This design was run with modified .lib files in place of the original ASAP7 PDK's. Gate delays, capacitances and power were changed (see the excerpt below), so these are not the results of the original ASAP7. The PDK's .lef, .gds and wire RC files are unchanged.

<file path="config.mk">
export PLATFORM = asap7
export DESIGN_NAME = link_ctrl
export DESIGN_NICKNAME = d
export VERILOG_FILES = /design/src/rtl/link_ctrl.sv
export SDC_FILE = /design/constraint.sdc
export NUM_CORES = 1
export LEC_CHECK = 0
export BUFFER_PORTS_ARGS = -buffer_cell BUFx2_ASAP7_75t_R
export CAP_MARGIN = 20
export CORE_ASPECT_RATIO = 2
export CORE_UTILIZATION = 40
export CORNER = WC
export CTS_CLUSTER_SIZE = 14
export DETAILED_ROUTE_END_ITERATION = 6
export GPL_TIMING_DRIVEN = 0
export PLACE_DENSITY = 0.58
export REMOVE_ABC_BUFFERS = 1
export SLEW_MARGIN = 5
export SYNTH_ARGS = -nofsm -noshare
export SYNTH_HDL_FRONTEND = slang
export SYNTH_SLANG_ARGS = --single-unit
export WC_NLDM_LIB_FILES = /design/modified/asap7sc7p5t_AO_RVT_SS_nldm_211120.lib /design/modified/asap7sc7p5t_INVBUF_RVT_SS_nldm_220122.lib /design/modified/asap7sc7p5t_OA_RVT_SS_nldm_211120.lib /design/modified/asap7sc7p5t_SIMPLE_RVT_SS_nldm_211120.lib /design/modified/asap7sc7p5t_SEQ_RVT_SS_nldm_220123.lib
</file>
<file path="constraint.sdc">
# times in ps, capacitances in fF
create_clock -name clk -period 480 [get_ports clk]
set_input_delay 96 -clock clk [delete_from_list [all_inputs] [get_ports clk]]
set_output_delay 96 -clock clk [all_outputs]
set_load 2 [all_outputs]
</file>
<file path="src/rtl/link_ctrl.sv">
// Link-register controller: keeps return addresses in LR with a small spill stack behind it.
// Optional macro LINK_CTRL_OVF_WRAP_EN: a push into a full stack overwrites the oldest entry instead of being dropped.
module link_ctrl #(
  parameter int unsigned W     = 8,
  parameter int unsigned DEPTH = 4
) (
  input  logic                     clk,
  input  logic                     rst,
  input  logic                     call_req,
  input  logic                     ret_req,
  input  logic [W-1:0]             ret_pc,
  input  logic [W-1:0]             lr_q,
  output logic [W-1:0]             lr_in,
  output logic                     lr_en,
  output logic                     tgt_valid,
  output logic [W-1:0]             tgt_addr,
  output logic                     stall,
  output logic [$clog2(DEPTH):0]   depth,
  output logic                     ovf_err,
  output logic                     unf_err
);

  localparam int unsigned SPW = $clog2(DEPTH);
  localparam int unsigned DW  = SPW + 1;

  typedef enum logic [1:0] {
    IDLE = 2'd0,
    PUSH = 2'd1,
    POP  = 2'd2
  } state_t;

  state_t         state_q, state_d;
  logic [SPW-1:0] sp_q;
  logic [DW-1:0]  depth_q;
  logic           lr_live_q;
  logic [W-1:0]   pc_lat_q;
  logic [W-1:0]   stack_q [DEPTH];

  logic push_c, pop_c, live_set_c, live_clr_c, ovf_set_c, unf_set_c, lat_en_c;
  logic full_c;

  assign full_c  = (depth_q == DW'(DEPTH));
  assign depth   = depth_q;

  // State register
  always_ff @(posedge clk or negedge rst) begin
    if (!rst) begin
      state_q <= IDLE;
    end else begin
      state_q <= state_d;
    end
  end

  // Next state, combinational outputs and datapath strobes; everything is forced low during reset
  always_comb begin
    state_d    = state_q;
    lr_in      = '0;
    lr_en      = 1'b0;
    tgt_valid  = 1'b0;
    tgt_addr   = '0;
    stall      = 1'b0;
    push_c     = 1'b0;
    pop_c      = 1'b0;
    live_set_c = 1'b0;
    live_clr_c = 1'b0;
    ovf_set_c  = 1'b0;
    unf_set_c  = 1'b0;
    lat_en_c   = 1'b0;
    if (rst) begin
      case (state_q)
        IDLE: begin
          // A return wins over a simultaneous call
          if (ret_req) begin
            if (lr_live_q) begin
              tgt_valid = 1'b1;
              tgt_addr  = lr_q;
              if (depth_q != '0) begin
                state_d = POP;
              end else begin
                live_clr_c = 1'b1;
              end
            end else begin
              unf_set_c = 1'b1;
            end
          end else if (call_req) begin
            if (!lr_live_q) begin
              lr_in      = ret_pc;
              lr_en      = 1'b1;
              live_set_c = 1'b1;
            end else begin
              stall    = 1'b1;
              lat_en_c = 1'b1;
              state_d  = PUSH;
            end
          end
        end
        PUSH: begin
          lr_in     = pc_lat_q;
          lr_en     = 1'b1;
          push_c    = 1'b1;
          ovf_set_c = full_c;
          state_d   = IDLE;
        end
        POP: begin
          lr_in   = stack_q[sp_q - SPW'(1)];
          lr_en   = 1'b1;
          stall   = 1'b1;
          pop_c   = 1'b1;
          state_d = IDLE;
        end
        default: begin
          state_d = IDLE;
        end
      endcase
    end
  end

  // Spill stack, pointers, live flag and sticky errors
  always_ff @(posedge clk or negedge rst) begin
    if (!rst) begin
      sp_q      <= '0;
      depth_q   <= '0;
      lr_live_q <= 1'b0;
      ovf_err   <= 1'b0;
      unf_err   <= 1'b0;
      pc_lat_q  <= '0;
      for (int i = 0; i < DEPTH; i++) begin
        stack_q[i] <= '0;
      end
    end else begin
      if (lat_en_c) begin
        pc_lat_q <= ret_pc;
      end
      if (live_set_c) begin
        lr_live_q <= 1'b1;
      end else if (live_clr_c) begin
        lr_live_q <= 1'b0;
      end
      if (unf_set_c) begin
        unf_err <= 1'b1;
      end
      if (ovf_set_c) begin
        ovf_err <= 1'b1;
      end
      if (push_c) begin
        if (!full_c) begin
          stack_q[sp_q] <= lr_q;
          sp_q          <= sp_q + SPW'(1);
          depth_q       <= depth_q + DW'(1);
        end else begin
`ifdef LINK_CTRL_OVF_WRAP_EN
          // Oldest entry sits at sp when full; overwrite it and keep depth pinned
          stack_q[sp_q] <= lr_q;
          sp_q          <= sp_q + SPW'(1);
`else
          sp_q          <= sp_q;
`endif
        end
      end
      if (pop_c && (depth_q != '0)) begin
        sp_q    <= sp_q - SPW'(1);
        depth_q <= depth_q - DW'(1);
      end
    end
  end

endmodule
</file>
<file path="asap7_excerpts/config.mk">
# Some lines of asap7/config.mk
# The design's config.mk overrides what is set with ?=.
export DONT_USE_CELLS          = *x1p*_ASAP7* *xp*_ASAP7*
export DONT_USE_CELLS          += SDF* ICG*
export MIN_ROUTING_LAYER       ?= M2
export MIN_CLK_ROUTING_LAYER   ?= M4
export MAX_ROUTING_LAYER       ?= M7
</file>
<file path="asap7_excerpts/tech.lef">
# Some lines of asap7/lef/asap7_tech_1x_201209.lef
LAYER M1
  TYPE ROUTING ;
  DIRECTION VERTICAL ;
  PITCH 0.036 ;
  WIDTH 0.018 ;
END M1
LAYER M2
  TYPE ROUTING ;
  DIRECTION HORIZONTAL ;
  WIDTH 0.018 ;
  PITCH 0.045 0.036 ;
END M2
LAYER M3
  TYPE ROUTING ;
  DIRECTION VERTICAL ;
  PITCH 0.036 ;
  WIDTH 0.018 ;
END M3
LAYER M4
  TYPE ROUTING ;
  DIRECTION HORIZONTAL ;
  PITCH 0.048 ;
  WIDTH 0.024 ;
END M4
LAYER M5
  TYPE ROUTING ;
  DIRECTION VERTICAL ;
  PITCH 0.048 ;
  WIDTH 0.024 ;
END M5
LAYER M6
  TYPE ROUTING ;
  DIRECTION HORIZONTAL ;
  PITCH 0.064 ;
  WIDTH 0.032 ;
END M6
LAYER M7
  TYPE ROUTING ;
  DIRECTION VERTICAL ;
  PITCH 0.064 ;
  WIDTH 0.032 ;
  TYPE ROUTING ;
  DIRECTION VERTICAL ;
END M7
# Some lines of asap7/lef/asap7sc7p5t_28_R_1x_220121a.lef
SITE asap7sc7p5t
  CLASS CORE ;
  SIZE 0.054 BY 0.270 ;
END asap7sc7p5t
</file>
<file path="asap7_excerpts/setRC.tcl">
# Some lines of asap7/setRC.tcl
# kohm/um and fF/um, for estimates until the routed wires are extracted.
set_layer_rc -layer M2 -resistance 4.62311E-02 -capacitance 1.84542E-01
set_layer_rc -layer M3 -resistance 3.63251E-02 -capacitance 1.53955E-01
set_layer_rc -layer M4 -resistance 2.03083E-02 -capacitance 1.89434E-01
set_layer_rc -layer M5 -resistance 1.93005E-02 -capacitance 1.71593E-01
set_layer_rc -layer M6 -resistance 1.18619E-02 -capacitance 1.76146E-01
set_layer_rc -layer M7 -resistance 1.25311E-02 -capacitance 1.47030E-01
set_wire_rc -signal -resistance 3.23151E-02 -capacitance 1.73323E-01
set_wire_rc -clock -resistance 5.13971E-02 -capacitance 1.44549E-01
</file>
<file path="asap7_excerpts/modified/cells.lib">
/* modified .lib (not the original values) */
/* An excerpt, not the whole library; the values are the modified ones that the flow read. It holds,
   for a selection of cell families, the type with the most instances after synthesis. Some cells of
   the worst setup path after synthesis are included. Delay tables are given for some arcs of that
   path, cut to the rows and columns near its slews and loads. Of an arc's conditions, only those
   that set its delay on the path are kept. The other tables are samples, cut to their first index
   points. Units and nominal conditions, the same in each file, are given once. Other cells,
   attributes and tables are omitted. */
/* /design/modified/asap7sc7p5t_AO_RVT_SS_nldm_211120.lib (modified) */
library (asap7sc7p5t_AO_RVT_SS_nldm_211120) {
  delay_model : table_lookup;
  capacitive_load_unit (1,ff);
  leakage_power_unit : "1pW";
  time_unit : "1ps";
  voltage_unit : "1V";
  nom_voltage : 0.63;
  lu_table_template (delay_template_7x7_x1) {
    variable_1 : input_net_transition;
    variable_2 : total_output_net_capacitance;
  }
  power_lut_template (power_template_7x7_x1) {
    variable_1 : input_transition_time;
    variable_2 : total_output_net_capacitance;
  }
  cell (AO21x1_ASAP7_75t_R) {
    area : 0.08748;
    leakage_power () {
      value : 2138.06;
    }
    pin (Y) {
      direction : output;
      function : "(A1 * A2) + (B)";
      timing () {
        related_pin : "A2";
        timing_sense : positive_unate;
        timing_type : combinational;
        cell_fall (delay_template_7x7_x1) {
          index_1 ("5, 10, 20");
          index_2 ("0.72, 1.44");
          values ( \
            "38.4307, 44.5566", \
            "39.95, 46.0948", \
            "43.8199, 49.9502" \
          );
        }
      }
      timing () {
        related_pin : "B";
        timing_sense : positive_unate;
        timing_type : combinational;
        when : "(!A1 * A2)";
        cell_fall (delay_template_7x7_x1) {
          index_1 ("10, 20, 40, 80");
          index_2 ("0.72, 1.44, 2.88");
          values ( \
            "43.6257, 49.8187, 60.4498", \
            "46.7669, 52.9753, 63.6066", \
            "53.0739, 59.2855, 69.9507", \
            "62.1763, 68.8381, 79.9571" \
          );
        }
      }
      internal_power () {
        related_pin : "B";
        when : "(!A1 * !A2)";
        rise_power (power_template_7x7_x1) {
          index_1 ("5, 10");
          index_2 ("0.72, 1.44, 2.88");
          values ( \
            "0.148621, 0.153497, 0.157223", \
            "0.144316, 0.14938, 0.153458" \
          );
        }
      }
    }
    pin (A1) {
      direction : input;
      capacitance : 0.39617;
      rise_capacitance : 0.39617;
      fall_capacitance : 0.390436;
    }
    pin (A2) {
      direction : input;
      capacitance : 0.406754;
      rise_capacitance : 0.406571;
      fall_capacitance : 0.406754;
    }
    pin (B) {
      direction : input;
      capacitance : 0.407439;
      rise_capacitance : 0.404513;
      fall_capacitance : 0.407439;
    }
  }
}
/* /design/modified/asap7sc7p5t_INVBUF_RVT_SS_nldm_220122.lib (modified) */
library (asap7sc7p5t_INVBUF_RVT_SS_nldm_211120) {
  lu_table_template (delay_template_7x7_x1) {
    variable_1 : input_net_transition;
    variable_2 : total_output_net_capacitance;
  }
  power_lut_template (power_template_7x7_x1) {
    variable_1 : input_transition_time;
    variable_2 : total_output_net_capacitance;
  }
  cell (BUFx2_ASAP7_75t_R) {
    area : 0.0729;
    leakage_power () {
      value : 1640.73;
    }
    pin (Y) {
      direction : output;
      function : "A";
      timing () {
        related_pin : "A";
        timing_sense : positive_unate;
        timing_type : combinational;
        cell_fall (delay_template_7x7_x1) {
          index_1 ("10, 20, 40, 80");
          index_2 ("1.44, 2.88, 5.76, 11.52");
          values ( \
            "23.7672, 27.5193, 33.927, 45.6529", \
            "26.6963, 30.4617, 36.8608, 48.6075", \
            "32.3913, 36.1629, 42.5366, 54.1614", \
            "41.3797, 45.4013, 52.0203, 63.8308" \
          );
        }
      }
      internal_power () {
        related_pin : "A";
        rise_power (power_template_7x7_x1) {
          index_1 ("5, 10");
          index_2 ("1.44, 2.88, 5.76");
          values ( \
            "0.197185, 0.206166, 0.213195", \
            "0.194459, 0.203139, 0.210243" \
          );
        }
      }
    }
    pin (A) {
      direction : input;
      capacitance : 0.491305;
      rise_capacitance : 0.491305;
      fall_capacitance : 0.491184;
    }
  }
  cell (INVx1_ASAP7_75t_R) {
    area : 0.04374;
    leakage_power () {
      value : 728.373;
    }
    pin (Y) {
      direction : output;
      function : "!A";
      timing () {
        related_pin : "A";
        timing_sense : negative_unate;
        timing_type : combinational;
        cell_rise (delay_template_7x7_x1) {
          index_1 ("5, 10");
          index_2 ("0.72, 1.44, 2.88");
          values ( \
            "12.2213, 17.9867, 29.3708", \
            "14.3978, 20.2029, 31.6001" \
          );
        }
      }
    }
    pin (A) {
      direction : input;
      capacitance : 0.393561;
      rise_capacitance : 0.393561;
      fall_capacitance : 0.393116;
    }
  }
}
/* /design/modified/asap7sc7p5t_OA_RVT_SS_nldm_211120.lib (modified) */
library (asap7sc7p5t_OA_RVT_SS_nldm_211120) {
  lu_table_template (delay_template_7x7_x1) {
    variable_1 : input_net_transition;
    variable_2 : total_output_net_capacitance;
  }
  cell (OA211x2_ASAP7_75t_R) {
    area : 0.11664;
    pin (Y) {
      direction : output;
      function : "(A1 * B * C) + (A2 * B * C)";
      timing () {
        related_pin : "A2";
        timing_sense : positive_unate;
        timing_type : combinational;
        cell_fall (delay_template_7x7_x1) {
          index_1 ("20, 40, 80");
          index_2 ("1.44, 2.88");
          values ( \
            "74.483, 83.1467", \
            "82.7146, 91.3776", \
            "100.174, 108.815" \
          );
        }
      }
    }
    pin (A1) {
      direction : input;
      capacitance : 0.339388;
      rise_capacitance : 0.337541;
      fall_capacitance : 0.339388;
    }
    pin (A2) {
      direction : input;
      capacitance : 0.361052;
      rise_capacitance : 0.361052;
      fall_capacitance : 0.360715;
    }
    pin (B) {
      direction : input;
      capacitance : 0.273706;
      rise_capacitance : 0.273706;
      fall_capacitance : 0.269951;
    }
    pin (C) {
      direction : input;
      capacitance : 0.281367;
      rise_capacitance : 0.281367;
      fall_capacitance : 0.276202;
    }
  }
  cell (OA21x2_ASAP7_75t_R) {
    area : 0.10206;
    leakage_power () {
      value : 1846.8;
    }
    pin (Y) {
      direction : output;
      function : "(A1 * B) + (A2 * B)";
    }
    pin (A1) {
      direction : input;
      capacitance : 0.384754;
      rise_capacitance : 0.381248;
      fall_capacitance : 0.384754;
    }
    pin (A2) {
      direction : input;
      capacitance : 0.407193;
      rise_capacitance : 0.407193;
      fall_capacitance : 0.406609;
    }
    pin (B) {
      direction : input;
      capacitance : 0.398706;
      rise_capacitance : 0.398706;
      fall_capacitance : 0.39416;
    }
  }
}
/* /design/modified/asap7sc7p5t_SIMPLE_RVT_SS_nldm_211120.lib (modified) */
library (asap7sc7p5t_SIMPLE_RVT_SS_nldm_211120) {
  lu_table_template (delay_template_7x7_x1) {
    variable_1 : input_net_transition;
    variable_2 : total_output_net_capacitance;
  }
  cell (AND4x1_ASAP7_75t_R) {
    area : 0.10206;
    leakage_power () {
      value : 1466.4;
    }
    pin (Y) {
      direction : output;
      function : "(A * B * C * D)";
      timing () {
        related_pin : "A";
        timing_sense : positive_unate;
        timing_type : combinational;
        cell_rise (delay_template_7x7_x1) {
          index_1 ("5, 10");
          index_2 ("0.72, 1.44, 2.88");
          values ( \
            "55.2476, 64.4331, 80.0205", \
            "56.7119, 65.8646, 81.3357" \
          );
        }
      }
    }
    pin (A) {
      direction : input;
      capacitance : 0.45351;
      rise_capacitance : 0.45297;
      fall_capacitance : 0.45351;
    }
    pin (B) {
      direction : input;
      capacitance : 0.418972;
      rise_capacitance : 0.418972;
      fall_capacitance : 0.411748;
    }
    pin (C) {
      direction : input;
      capacitance : 0.415993;
      rise_capacitance : 0.415993;
      fall_capacitance : 0.407514;
    }
    pin (D) {
      direction : input;
      capacitance : 0.431714;
      rise_capacitance : 0.431714;
      fall_capacitance : 0.422138;
    }
  }
  cell (NAND2x1_ASAP7_75t_R) {
    area : 0.08748;
    leakage_power () {
      value : 1570.65;
    }
    pin (Y) {
      direction : output;
      function : "(!A) + (!B)";
      timing () {
        related_pin : "A";
        timing_sense : negative_unate;
        timing_type : combinational;
        cell_rise (delay_template_7x7_x1) {
          index_1 ("5, 10");
          index_2 ("0.72, 1.44");
          values ( \
            "16.7568, 22.0701", \
            "18.5974, 23.9564" \
          );
        }
      }
    }
    pin (A) {
      direction : input;
      capacitance : 0.665927;
      rise_capacitance : 0.665927;
      fall_capacitance : 0.642542;
    }
    pin (B) {
      direction : input;
      capacitance : 0.6656;
      rise_capacitance : 0.665533;
      fall_capacitance : 0.6656;
    }
  }
  cell (NOR2x1_ASAP7_75t_R) {
    area : 0.08748;
    leakage_power () {
      value : 1257.85;
    }
    pin (Y) {
      direction : output;
      function : "(!A * !B)";
      timing () {
        related_pin : "A";
        timing_sense : negative_unate;
        timing_type : combinational;
        cell_rise (delay_template_7x7_x1) {
          index_1 ("5, 10");
          index_2 ("0.72, 1.44, 2.88");
          values ( \
            "17.152, 22.8716, 34.186", \
            "19.1595, 24.9215, 36.2824" \
          );
        }
      }
    }
    pin (A) {
      direction : input;
      capacitance : 0.770968;
      rise_capacitance : 0.748735;
      fall_capacitance : 0.770968;
    }
    pin (B) {
      direction : input;
      capacitance : 0.783636;
      rise_capacitance : 0.783636;
      fall_capacitance : 0.782223;
    }
  }
  cell (OR4x1_ASAP7_75t_R) {
    area : 0.10206;
    leakage_power () {
      value : 1167.23;
    }
    pin (Y) {
      direction : output;
      function : "(A) + (B) + (C) + (D)";
      timing () {
        related_pin : "A";
        timing_sense : positive_unate;
        timing_type : combinational;
        cell_rise (delay_template_7x7_x1) {
          index_1 ("5, 10");
          index_2 ("0.72, 1.44, 2.88");
          values ( \
            "21.6532, 27.1345, 37.6354", \
            "23.7581, 29.2404, 39.7985" \
          );
        }
      }
    }
    pin (A) {
      direction : input;
      capacitance : 0.398871;
      rise_capacitance : 0.398871;
      fall_capacitance : 0.396842;
    }
    pin (B) {
      direction : input;
      capacitance : 0.367114;
      rise_capacitance : 0.362506;
      fall_capacitance : 0.367114;
    }
    pin (C) {
      direction : input;
      capacitance : 0.364214;
      rise_capacitance : 0.358522;
      fall_capacitance : 0.364214;
    }
    pin (D) {
      direction : input;
      capacitance : 0.377961;
      rise_capacitance : 0.37101;
      fall_capacitance : 0.377961;
    }
  }
  cell (TIEHIx1_ASAP7_75t_R) {
    area : 0.04374;
    leakage_power () {
      value : 1.19623;
    }
    pin (H) {
      direction : output;
      function : "1";
    }
  }
  cell (XNOR2x2_ASAP7_75t_R) {
    area : 0.16038;
    leakage_power () {
      value : 3968.75;
    }
    pin (Y) {
      direction : output;
      function : "(A * B) + (!A * !B)";
      timing () {
        related_pin : "A";
        timing_sense : positive_unate;
        timing_type : combinational;
        when : "B";
        cell_rise (delay_template_7x7_x1) {
          index_1 ("5, 10");
          index_2 ("1.44, 2.88, 5.76");
          values ( \
            "24.8139, 29.3934, 37.3058", \
            "25.8437, 30.4248, 38.338" \
          );
        }
      }
    }
    pin (A) {
      direction : input;
      capacitance : 0.748819;
      rise_capacitance : 0.748143;
      fall_capacitance : 0.748819;
    }
    pin (B) {
      direction : input;
      capacitance : 0.712797;
      rise_capacitance : 0.712797;
      fall_capacitance : 0.642128;
    }
  }
}
/* /design/modified/asap7sc7p5t_SEQ_RVT_SS_nldm_220123.lib (modified) */
library (asap7sc7p5t_SEQ_RVT_SS_nldm_220123) {
  lu_table_template (delay_template_7x7) {
    variable_1 : input_net_transition;
    variable_2 : total_output_net_capacitance;
  }
  power_lut_template (passive_power_template_7x1) {
    variable_1 : input_transition_time;
  }
  cell (DFFASRHQNx1_ASAP7_75t_R) {
    area : 0.37908;
    leakage_power () {
      value : 4284.7;
    }
    pin (QN) {
      direction : output;
      function : "IQN";
      timing () {
        related_pin : "CLK";
        timing_sense : non_unate;
        timing_type : rising_edge;
        cell_fall (delay_template_7x7) {
          index_1 ("5, 10");
          index_2 ("1.44, 2.88, 5.76");
          values ( \
            "76.2436, 88.3099, 105.777", \
            "77.8189, 89.8875, 107.343" \
          );
        }
      }
    }
    pin (CLK) {
      direction : input;
      capacitance : 0.381904;
      rise_capacitance : 0.381904;
      fall_capacitance : 0.381388;
      internal_power () {
        when : "(!D * !RESETN * !SETN * !QN)";
        rise_power (passive_power_template_7x1) {
          index_1 ("5, 10");
          values ( \
            "0.286562, 0.28444" \
          );
        }
      }
    }
    pin (D) {
      direction : input;
      capacitance : 0.464474;
      rise_capacitance : 0.464474;
      fall_capacitance : 0.45909;
    }
    pin (RESETN) {
      direction : input;
      capacitance : 0.619542;
      rise_capacitance : 0.619542;
      fall_capacitance : 0.616938;
    }
    pin (SETN) {
      direction : input;
      capacitance : 0.903241;
      rise_capacitance : 0.903241;
      fall_capacitance : 0.902792;
    }
    ff (IQN,IQNN) {
      clear : "!SETN";
      clocked_on : "CLK";
      next_state : "!D";
      preset : "!RESETN";
    }
  }
}
</file>
# results with the modified .lib
Cells and area after synthesis, for the excerpt's cell types
{"cell": "BUFx2", "n": 64, "total_area_um2": 4.666}
{"cell": "AO21x1", "n": 53, "total_area_um2": 4.636}
{"cell": "DFFASRHQNx1", "n": 50, "total_area_um2": 18.954}
{"cell": "INVx1", "n": 50, "total_area_um2": 2.187}
{"cell": "AND4x1", "n": 26, "total_area_um2": 2.654}
{"cell": "OA21x2", "n": 17, "total_area_um2": 1.735}
{"cell": "NAND2x1", "n": 16, "total_area_um2": 1.400}
{"cell": "OA211x2", "n": 14, "total_area_um2": 1.633}
{"cell": "OR4x1", "n": 9, "total_area_um2": 0.919}
{"cell": "XNOR2x2", "n": 4, "total_area_um2": 0.642}
{"cell": "NOR2x1", "n": 4, "total_area_um2": 0.350}
{"cell": "TIEHIx1", "n": 1, "total_area_um2": 0.044}
{"cell": "types not in the excerpt (15)", "n": 65, "total_area_um2": 6.940}
{"cell": "total", "n": 373, "total_area_um2": 46.758}

Worst setup path after synthesis, arc by arc
No wires, ideal clock.
{"block": "synth_path_start", "kind": "reg-to-output", "launch_clk_at_ps": 0.0}
{"cell": "DFFASRHQNx1", "arc": "CLK->QN", "edge_in_out": "rise->fall", "input_slew_ps": 0.0, "load_fF": 3.62, "cell_delay_ps": 91.2, "out_arrival_ps": 91.2}
{"cell": "BUFx2", "arc": "A->Y", "edge_in_out": "fall->fall", "input_slew_ps": 57.0, "load_fF": 6.18, "cell_delay_ps": 47.4, "out_arrival_ps": 138.6}
{"cell": "BUFx2", "arc": "A->Y", "edge_in_out": "fall->fall", "input_slew_ps": 31.1, "load_fF": 5.54, "cell_delay_ps": 39.5, "out_arrival_ps": 178.2}
{"cell": "OA211x2", "arc": "A2->Y", "edge_in_out": "fall->fall", "input_slew_ps": 28.0, "load_fF": 0.41, "cell_delay_ps": 71.6, "out_arrival_ps": 249.7}
{"cell": "AO21x1", "arc": "B->Y", "edge_in_out": "fall->fall", "input_slew_ps": 27.5, "load_fF": 0.41, "cell_delay_ps": 46.4, "out_arrival_ps": 296.2}
{"cell": "AO21x1", "arc": "A2->Y", "edge_in_out": "fall->fall", "input_slew_ps": 16.7, "load_fF": 0.49, "cell_delay_ps": 40.6, "out_arrival_ps": 336.8}
{"cell": "BUFx2", "arc": "A->Y", "edge_in_out": "fall->fall", "input_slew_ps": 18.7, "load_fF": 2.00, "cell_delay_ps": 27.8, "out_arrival_ps": 364.6}
{"block": "synth_capture", "t_arrival_ps": 364.6, "required_ps": 384.0, "path_slack_ps": 19.4}

# results with the modified .lib
==> flow_metrics.env <==
export IMPL_io_pins=44
export IMPL_firstDrtPassIters=4
export IMPL_finalMaxSlewViolations=0
export IMPL_cts_root_buf="BUFx4"
export IMPL_synth_area_per_cell_um2=0.125
export IMPL_comb_power_share=0.560
export IMPL_place_inst=507
export IMPL_worstMarginPinSlew_ps=137
export IMPL_drive_above_1_share=0.349
export IMPL_ctsHoldBuffers=0
export IMPL_total_power_uw=641
export IMPL_area_growth_syn_to_layout_pct=20.8
export IMPL_cts_clk_slew_worst_paths_ps=35
export IMPL_clock_fmax_mhz=1900
export IMPL_utilization=0.491
export IMPL_power_switching_uw=177
export IMPL_finalWorstPathRequiredPeriod_ps=525
export IMPL_clock_sinks=50
export IMPL_synthTopCellsByArea="DFFASRHQNx1 41%, BUFx2 10%, AO21x1 9.9%"
export IMPL_violations="negative setup slack"
export IMPL_worstPathRequired_ps=384
export IMPL_relSlewSlack=0.570
export IMPL_gp_congestion=0.541
export IMPL_multi_input_area_um2=20.5
export IMPL_dr_total_vias=3467
export IMPL_ant_nets=0
export IMPL_clk_latency_ps=67
export IMPL_cts_htree_levels=2
export IMPL_grt_pass1_wl_um=1740
export IMPL_p_per_area_nw_per_um2=11300
export IMPL_hold_class="primary input to asynchronous set/reset pin"
export IMPL_ys_ff_latch=50
export IMPL_hold_violations=0
export IMPL_p_int_uw=463
export IMPL_coreArea_um2=115
export IMPL_synth_top_cell_by_area="DFFASRHQNx1"
export IMPL_synth_async_reset_ratio=1.00
export IMPL_cts_buffers=5
export IMPL_fin_crit_sh=1.09
export IMPL_antenna_cells=0
export IMPL_grt_usage=0.0844
export IMPL_grt_overflow=0
export IMPL_regToRegSetupSlack_ps=29
export IMPL_r2r_end="depth[2]"
export IMPL_p_seq_frac=0.344
export IMPL_grt_setup_unrepaired="true"
export IMPL_grt_max_degree=30
export IMPL_peakVddDrop_v=0.00249
export IMPL_reg2reg_from="state_q[1]"
export IMPL_status="finished with violations"
export IMPL_syn_instance_count=373
export IMPL_p_sw_frac=0.276
export IMPL_p_clk_frac=0.096
export IMPL_die_area_um2=167
export IMPL_cp_max_fo=16
export IMPL_syn_area_um2=46.8
export IMPL_rows=56
export IMPL_startpoint_type="flip-flop"
export IMPL_worstPathArrival_ps=429
export IMPL_routed_wl_um=1110
export IMPL_r2r_cells=5
export IMPL_dpl_worst_slack_ps=-294
export IMPL_max_cap_violations=0
export IMPL_setup_worst_path_end_class="primary output"
export IMPL_drt_vias_per_instance=6.33
export IMPL_hpwlAfterDp_um=705
export IMPL_finalClockSkew_ps=4.32
export IMPL_dieWidth_um=9.65
export IMPL_setup_viol=9
export IMPL_fin_nets=455
export IMPL_cts_tree="done"
export IMPL_die_y_um=17.3
export IMPL_synth_ff_type="DFFASRHQNx1"
export IMPL_netlist_area_leader_share=0.405
export IMPL_grt_pass1_vias=3297
export IMPL_synth_distinct_cells=27
export IMPL_dr_first_iter_drc_count=117
export IMPL_clockBufferDepth=2
export IMPL_num_fill_cells=657
export IMPL_drc=0
export IMPL_wl_per_cell_um=2.03
export IMPL_portBuffers=43
export IMPL_ys_seq_area_frac=0.405
export IMPL_criticalPathCategory="flip-flop to primary output"
export IMPL_ys_warn_count=1
export IMPL_initial_utilization=0.406
export IMPL_ff_latch_area_um2=19.0
export IMPL_fin_cells=548
export IMPL_leakage_uw=0.617
export IMPL_setup_ws_ps=-45.5
critical path, cell delays in order (launching register included):
cell         delay [ps]
DFFASRHQNx1          84
BUFx6f               31
BUFx12f              22
NAND2x1              13
OA211x2              74
OA21x2               55
OA21x2               53
BUFx3                26
synth_stat cells (5+ instances only):
| cell | count |
|---|---|
| OR4x1 | 9 |
| OA21x2 | 17 |
| AND4x1 | 26 |
| NAND2x1 | 16 |
| AO21x1 | 53 |
| DFFASRHQNx1 | 50 |
| BUFx2 | 64 |
| AOI21x1 | 10 |
| OR3x1 | 5 |
| AND2x2 | 9 |
| OA211x2 | 14 |
| INVx1 | 50 |
| BUFx3 | 11 |
| AND3x1 | 11 |
repair_timing:
item / CTS / global route
setup endpoints to repair: 63 / 18
pin swaps: 15 / 7
setup buffers: 25 / 5
cloned: 3 / 0
endpoints found under the hold margin: 0 / 0
resized for setup: 35 / 16
power groups by stage:
| stage | combinational [uW] | clock [uW] | sequential [uW] |
|---|---|---|---|
| 2_1_floorplan | 201 | 0 | 238 |
| 3_3_place_gp | 239 | 0 | 247 |
| 3_5_place_dp | 261 | 0 | 234 |
| 4_1_cts | 341 | 62.0 | 220 |
| 5_1_grt | 372 | 64.8 | 223 |
| 6_report | 359 | 61.7 | 221 |
per-layer routing:
layer,vias up,part of all wire,global-route usage,routed length [um]
M1,1304,-,-,-
M2,1940,0.34,0.171,372
M3,192,0.56,0.191,627
M4,31,0.067,0.0165,74
M5,0,0.032,0.0272,35
M6,0,0,0,0
M7,-,0,0,0
worst max-delay path by stage:
stage	start	endpoint	slack, ps
after detailed placement	sp_q[1]	lr_in[7]	-294
after global routing	sp_q[0]	lr_in[4]	-59
final	sp_q[0]	lr_in[3]	-45
after global placement	sp_q[1]	lr_in[7]	-296
after floorplan	sp_q[1]	lr_in[0]	-145
after CTS	sp_q[0]	lr_in[4]	-46
metrics by stage:
| step | cell area (um2) | setup TNS (ps) | hold WS, ps |
|---|---|---|---|
| floorplan | 43.1 | -2698 | 65.0 |
| global placement | 49.5 | -12613 | 68.1 |
| detailed placement | 50.7 | -6958 | 68.7 |
| CTS | 55.5 | -349 | 25.3 |
| global route | 56.5 | -485 | 16.4 |
| finish | 56.5 | -346 | 21.0 |
layout by cell type (no fill, tap or decap), drive strengths merged, types with 5 or more instances in the layout:
cell type	instances
AOI21	10
OR3	5
OR4	9
BUF	85
AND3	12
AND4	26
DFFASRHQN	50
TIEHI	50
AO21	53
INV	54
OA21	17
AND2	11
OA211	15
NAND2	16
final cells by class:
class                   count  share of cell area
clock inverters             2             0.00310
multi-input cells         196               0.363
inverters                  52              0.0465
flip-flops and latches     50               0.335
clock buffers               6              0.0121
repair buffers             79               0.142
repair inverters            1             0.00103
well taps                 112              0.0578
tie cells                  50              0.0387
flip-flops by register name (all words and copies together) (netlist names):
signal / flops
stack_q: 32
pc_lat_q: 8
depth: 3
sp_q: 2
ovf_err: 1
lr_live_q: 1
unf_err: 1
state_q: 2
kinds of logic after synthesis:
family,count (synthesis),share of synthesized area
DFF,50,0.405
and+or+nand+nor,86,0.179
other,1,0.000935
AOI/OAI and AO/OA,104,0.228
xor gates and xnor gates,4,0.0137
buffers and inverters,128,0.173
(Power assumes the default switching activity.)
